### src/rtl/fetch_unit.sv
// Instruction fetch stage: reads the word at the PC, latches it into the
// instruction register, and hands it to the decoder over a valid/ready
// handshake. Drives the PC increment/load strobes, applies branch redirects
// and flags memory reads that are never acknowledged.
module fetch_unit #(
    parameter int unsigned AW      = 16,
    parameter int unsigned DW      = 16,
    parameter int unsigned TIMEOUT = 15
) (
    input  logic          i_clk,
    input  logic          i_rst,
    input  logic          i_en,
    input  logic [AW-1:0] i_pc,
    output logic          o_pc_inc,
    output logic          o_pc_ld,
    output logic [AW-1:0] o_pc_in,
    output logic [AW-1:0] o_mem_addr,
    output logic          o_mem_rd,
    input  logic [DW-1:0] i_mem_rdata,
    input  logic          i_mem_ack,
    output logic [DW-1:0] o_ir,
    output logic [AW-1:0] o_ir_pc,
    output logic          o_ir_valid,
    input  logic          i_ir_ready,
    input  logic          i_redirect,
    input  logic [AW-1:0] i_redirect_addr,
    output logic          o_fetch_err
);

    localparam int unsigned CW = (TIMEOUT == 0) ? 1 : $clog2(TIMEOUT + 1);
    localparam logic [CW-1:0] TimeoutCnt = CW'(TIMEOUT);

    typedef enum logic [1:0] {
        StIdle,
        StFetch,
        StHold,
        StErr
    } state_e;

    state_e        r_state;
    logic [CW-1:0] r_wait_cnt;
    logic [DW-1:0] r_ir;
    logic [AW-1:0] r_ir_pc;
    logic          r_ir_valid;
    logic          r_fetch_err;

    // Memory and PC strobes; a redirect suppresses the increment even on an ack.
    always_comb begin
        o_mem_rd   = (r_state == StFetch);
        o_mem_addr = i_pc;
        o_pc_ld    = i_redirect;
        o_pc_in    = i_redirect_addr;
        o_pc_inc   = (r_state == StFetch) && i_mem_ack && !i_redirect;
    end

    assign o_ir        = r_ir;
    assign o_ir_pc     = r_ir_pc;
    assign o_ir_valid  = r_ir_valid;
    assign o_fetch_err = r_fetch_err;

    // Fetch FSM with registered instruction, valid and error outputs.
    always_ff @(posedge i_clk or posedge i_rst) begin
        if (i_rst) begin
            r_state     <= StIdle;
            r_wait_cnt  <= '0;
            r_ir        <= '0;
            r_ir_pc     <= '0;
            r_ir_valid  <= 1'b0;
            r_fetch_err <= 1'b0;
        end else if (i_redirect) begin
            // Drop any held instruction and any in-flight read data.
            r_state     <= i_en ? StFetch : StIdle;
            r_wait_cnt  <= '0;
            r_ir_valid  <= 1'b0;
            r_fetch_err <= 1'b0;
        end else begin
            unique case (r_state)
                StIdle: begin
                    if (i_en) begin
                        r_state <= StFetch;
                    end
                end
                StFetch: begin
                    if (i_mem_ack) begin
                        r_ir       <= i_mem_rdata;
                        r_ir_pc    <= i_pc;
                        r_wait_cnt <= '0;
                        r_ir_valid <= 1'b1;
                        r_state    <= StHold;
                    end else if (r_wait_cnt == TimeoutCnt) begin
                        r_wait_cnt  <= '0;
                        r_fetch_err <= 1'b1;
                        r_state     <= StErr;
                    end else begin
                        r_wait_cnt <= r_wait_cnt + CW'(1);
                    end
                end
                StHold: begin
                    if (i_ir_ready) begin
                        r_ir_valid <= 1'b0;
                        r_state    <= i_en ? StFetch : StIdle;
                    end
                end
                StErr: begin
                    // Only a redirect or reset leaves the error state.
                end
                default: begin
                    r_state <= StIdle;
                end
            endcase
        end
    end

endmodule
### config.mk
export PLATFORM = asap7
export DESIGN_NAME = fetch_unit
export DESIGN_NICKNAME = d
export VERILOG_FILES = /design/src/rtl/fetch_unit.sv
export SDC_FILE = /design/constraint.sdc
export NUM_CORES = 1
export LEC_CHECK = 0
export ABC_AREA = 1
export BUFFER_PORTS_ARGS = -buffer_cell BUFx2_ASAP7_75t_R
export CAP_MARGIN = 20
export CORE_AREA = 0.5 0.5 11.8 12
export CORNER = BC
export CTS_CLUSTER_DIAMETER = 50
export DETAILED_ROUTE_END_ITERATION = 7
export DIE_AREA = 0 0 12.3 12.5
export GPL_TIMING_DRIVEN = 0
export SYNTH_ARGS = -nofsm -noshare
export SYNTH_HDL_FRONTEND = slang
export SYNTH_SLANG_ARGS = --single-unit
### constraint.sdc
# times in ps, capacitances in fF
create_clock -name i_clk -period 187 [get_ports i_clk]
set_input_delay 56.1 -clock i_clk [delete_from_list [all_inputs] [get_ports i_clk]]
set_output_delay 56.1 -clock i_clk [all_outputs]
set_load 3 [all_outputs]
==> flow_summary.yaml <==
outcome:
  outcome: "finished with violations"
  violations: "negative setup slack"
floorplanning:
  die_area_um2: 153.8
  coreArea_um2: 127.4
  io_pins: 123
  fp-row-count: 42
  initial_core_util_pct: 24.24
  fp.dieW_um: 12.30
  fp.dieH_um: 12.50
critical_path:
  path_max_fanout: 3
  criticalPathCategory: "register to output pin"
  cp_data_arrival_time_ps: 158
  end_kind: "output pin"
  crit_path_frequent_cell: "BUFx6f"
  path_cells: "BUFx6f, INVx5, NAND3x2, NOR2x2, BUFx6f, BUFx6f"
  cp-start-kind: "register"
  crit_path_top_delay_cell: "DFFASRHQNx1"
  cp.required_ps: 131
  slowest_delay_ps: 44
min_path:
  hold_path_class: "input pin to register"
clock_network:
  cts-root-buf: "BUFx4"
  numClockSinks: 40
  clk_path_buf_depth: 2
  cts_hold_buf: 0
  cts_tree: "built"
  insertion_delay_ps: 42
  cts-htree-levels: 2
  cts_made_buffers: 5
  path_clk_slew_ps: 20
global_routing:
  grt_pass1_vias: 2443
  track_usage_pct: 5.504
  grt_max_degree: 19
  grt.overflow.total: 0
  grt_pass1_wl_um: 1068
sta:
  tightestPinTransition_ps: 81.60
  clock.fmax_ghz: 4.661
  report.final.hold_viol_count: 0
  fin_ws_ps: -27.52
  fin_crit_ps: 214.5
  relSlewSlack_pct: 74.50
  rsz0062_at_grt: "true"
  setup_viol: 4
  timing.final.crit_share_pct: 114.7
  clock_skew_ps: 2.717
  final_max_slew_viol_count: 0
  holdWs_ps: 24.11
cells_and_area:
  syn_to_final_growth_pct: 46.04
  diodes: 0
  drive_gt1_share_pct: 46.73
  utilization_pct: 35.41
  fin_nets: 451
yosys:
  synth_top_area_share_pct: 49.10
  syn_area_per_cell_um2: 0.1331
  ys_seq_area_share_pct: 49.10
  synthTopCellsByArea: "DFFASRHQNx1 49%, NOR2x1 11%, BUFx2 8.3%"
  ys_warn_count: 1
  synth_cell_types: 26
  ys_seq_elements: 40
  synth_area_um2: 30.88
  synth_area_leader_cell: "DFFASRHQNx1"
  netlist_instances: 232
pwr:
  ir_worst_vdd_uv: 11260
  power.density_nw_per_um2: 39310
  p_leak_uw: 0.02087
routing:
  drt-pass1-iter-count: 3
  viasPerCell: 4.985
  drt-total-wl_um: 669
  wl_per_cell_um: 1.388
  drc: 0
  wl_m3_um: 295
  wl_m4_um: 77
  wirelength_m2_um: 260
  vias: 2403
  ant_nets: 0
  drt_iter0_drc: 39
placement:
  detailed_place_hpwl_um: 521.9
  place_ws_ps: -36.82
  port_buffers: 106
  gp_congestion: 0.5279
job:
  max_cap_viol_count: 0
## cell type report
| type | instances | area [um2] |
|---|---|---|
| Fill cell | 655 | 82.27 |
| Clock inverter | 2 | 0.1604 |
| Sequential cell | 40 | 15.16 |
| Tie cell | 40 | 1.750 |
| Timing Repair Buffer | 120 | 9.244 |
| Buffer | 40 | 3.353 |
| Multi-Input combinational cell | 103 | 10.07 |
| Tap cell | 84 | 2.449 |
| Inverter | 47 | 2.158 |
| Clock buffer | 6 | 0.7436 |
## metrics by stage
| step | cells | TNS (ps) | power (uW) | area [um2] |
|---|---|---|---|---|
| 4_1_cts | 480 | -58.97 | 1784 | 45.08 |
| 6_report | 482 | -50.68 | 1773 | 45.10 |
| 3_3_place_gp | 461 | -36.17 | 1497 | 42.76 |
| 3_5_place_dp | 463 | -39.97 | 1504 | 43.14 |
| 2_1_floorplan | 271 | 0 | 1261 | 32.59 |
| 5_1_grt | 482 | -76.02 | 1845 | 45.10 |
## sequential cells by signal, indices dropped and copies added, names as in the netlist
signal / flops
o_ir: 16
o_ir_pc: 16
r_wait_cnt: 4
r_state: 2
o_fetch_err: 1
o_ir_valid: 1
## layer usage
| metal | vias up | part of all wire, % | GRT usage [%] |
|---|---|---|---|
| M2 | 1220 | 39 | 11.72 |
| M1 | 948 | - | - |
| M7 | - | 0 | 0 |
| M6 | 0 | 0 | 0 |
| M5 | 0 | 5.4 | 1.971 |
| M4 | 65 | 12 | 2.701 |
| M3 | 170 | 44 | 10.61 |
## critical path, delay by kind of cell, from the launching register on
kind                   cells  cell delay (ps)
AND/OR/NAND/NOR            2               21
buffers and inverters      4               49
flip-flops                 1               44
## synthesized netlist by cell type
| master | instances |
|---|---|
| INVx1 | 45 |
| DFFASRHQNx1 | 40 |
| NOR2x1 | 39 |
| BUFx2 | 35 |
| AO21x1 | 22 |
| NAND2x1 | 13 |
| AO21x2 | 10 |
| OAI21x1 | 4 |
| AOI21x1 | 3 |
| BUFx6f | 3 |
| BUFx4f | 2 |
| NAND3x1 | 2 |
| AND3x1 | 1 |
| AND4x1 | 1 |
| AO22x1 | 1 |
| AOI22x1 | 1 |
| BUFx12f | 1 |
| INVx2 | 1 |
| INVx4 | 1 |
| NAND3x2 | 1 |
| NOR2x2 | 1 |
| NOR3x1 | 1 |
| OA211x2 | 1 |
| OA21x2 | 1 |
| TIEHIx1 | 1 |
| XOR2x2 | 1 |
## timing repair
item                       CTS  global route
resized for setup            8             1
pin swaps                    1             1
setup endpoints to repair    2            12
setup buffers                9             3
## cells by family after synthesis
kind of cell	after synthesis	share of synthesized area, %
buffers and inverters	88	18.13
AOI/OAI and AO/OA	43	13.79
other	1	0.1416
and+or+nand+nor	59	18.32
xor gates and xnor gates	1	0.5194
DFF	40	49.10
## where the power goes
group / internal, uW / switching, uW
registers: 513 / 110
logic: 457 / 469
clock network: 106 / 116
total: 1080 / 696
## layout by cell type (no fill, tap or decap), drive strengths merged
| cell type | count |
|---|---|
| AND3 | 1 |
| AND4 | 1 |
| AO21 | 32 |
| AO22 | 1 |
| AOI21 | 3 |
| AOI22 | 1 |
| BUF | 166 |
| DFFASRHQN | 40 |
| INV | 49 |
| NAND2 | 13 |
| NAND3 | 3 |
| NOR2 | 40 |
| NOR3 | 1 |
| OA21 | 1 |
| OA211 | 1 |
| OAI21 | 4 |
| TIEHI | 40 |
| XOR2 | 1 |
## worst paths after layout
| check | slack (ps) | depth (start not counted) | to | startpoint |
|---|---|---|---|---|
| max | -28 | 6 | o_pc_inc | r_state[0]$_DFFE_PP0P_ |
| min | 24 | 2 | o_ir[0]$_DFFE_PP0P_ | i_mem_rdata[0] |
| max reg2reg | -7 | 8 | r_wait_cnt[2]$_DFFE_PP0P_ | r_state[1]$_DFFE_PP0P_ |
| min reg2reg | 40 | 1 | r_wait_cnt[3]$_DFFE_PP0P_ | r_wait_cnt[3]$_DFFE_PP0P_ |
| max in group asynchronous | 99 | 3 | o_ir[8]$_DFFE_PP0P_ | i_rst |
| min in group asynchronous | 28 | 2 | o_ir_pc[8]$_DFFE_PP0P_ | i_rst |
Note: power is estimated with default switching activity, not from simulation.
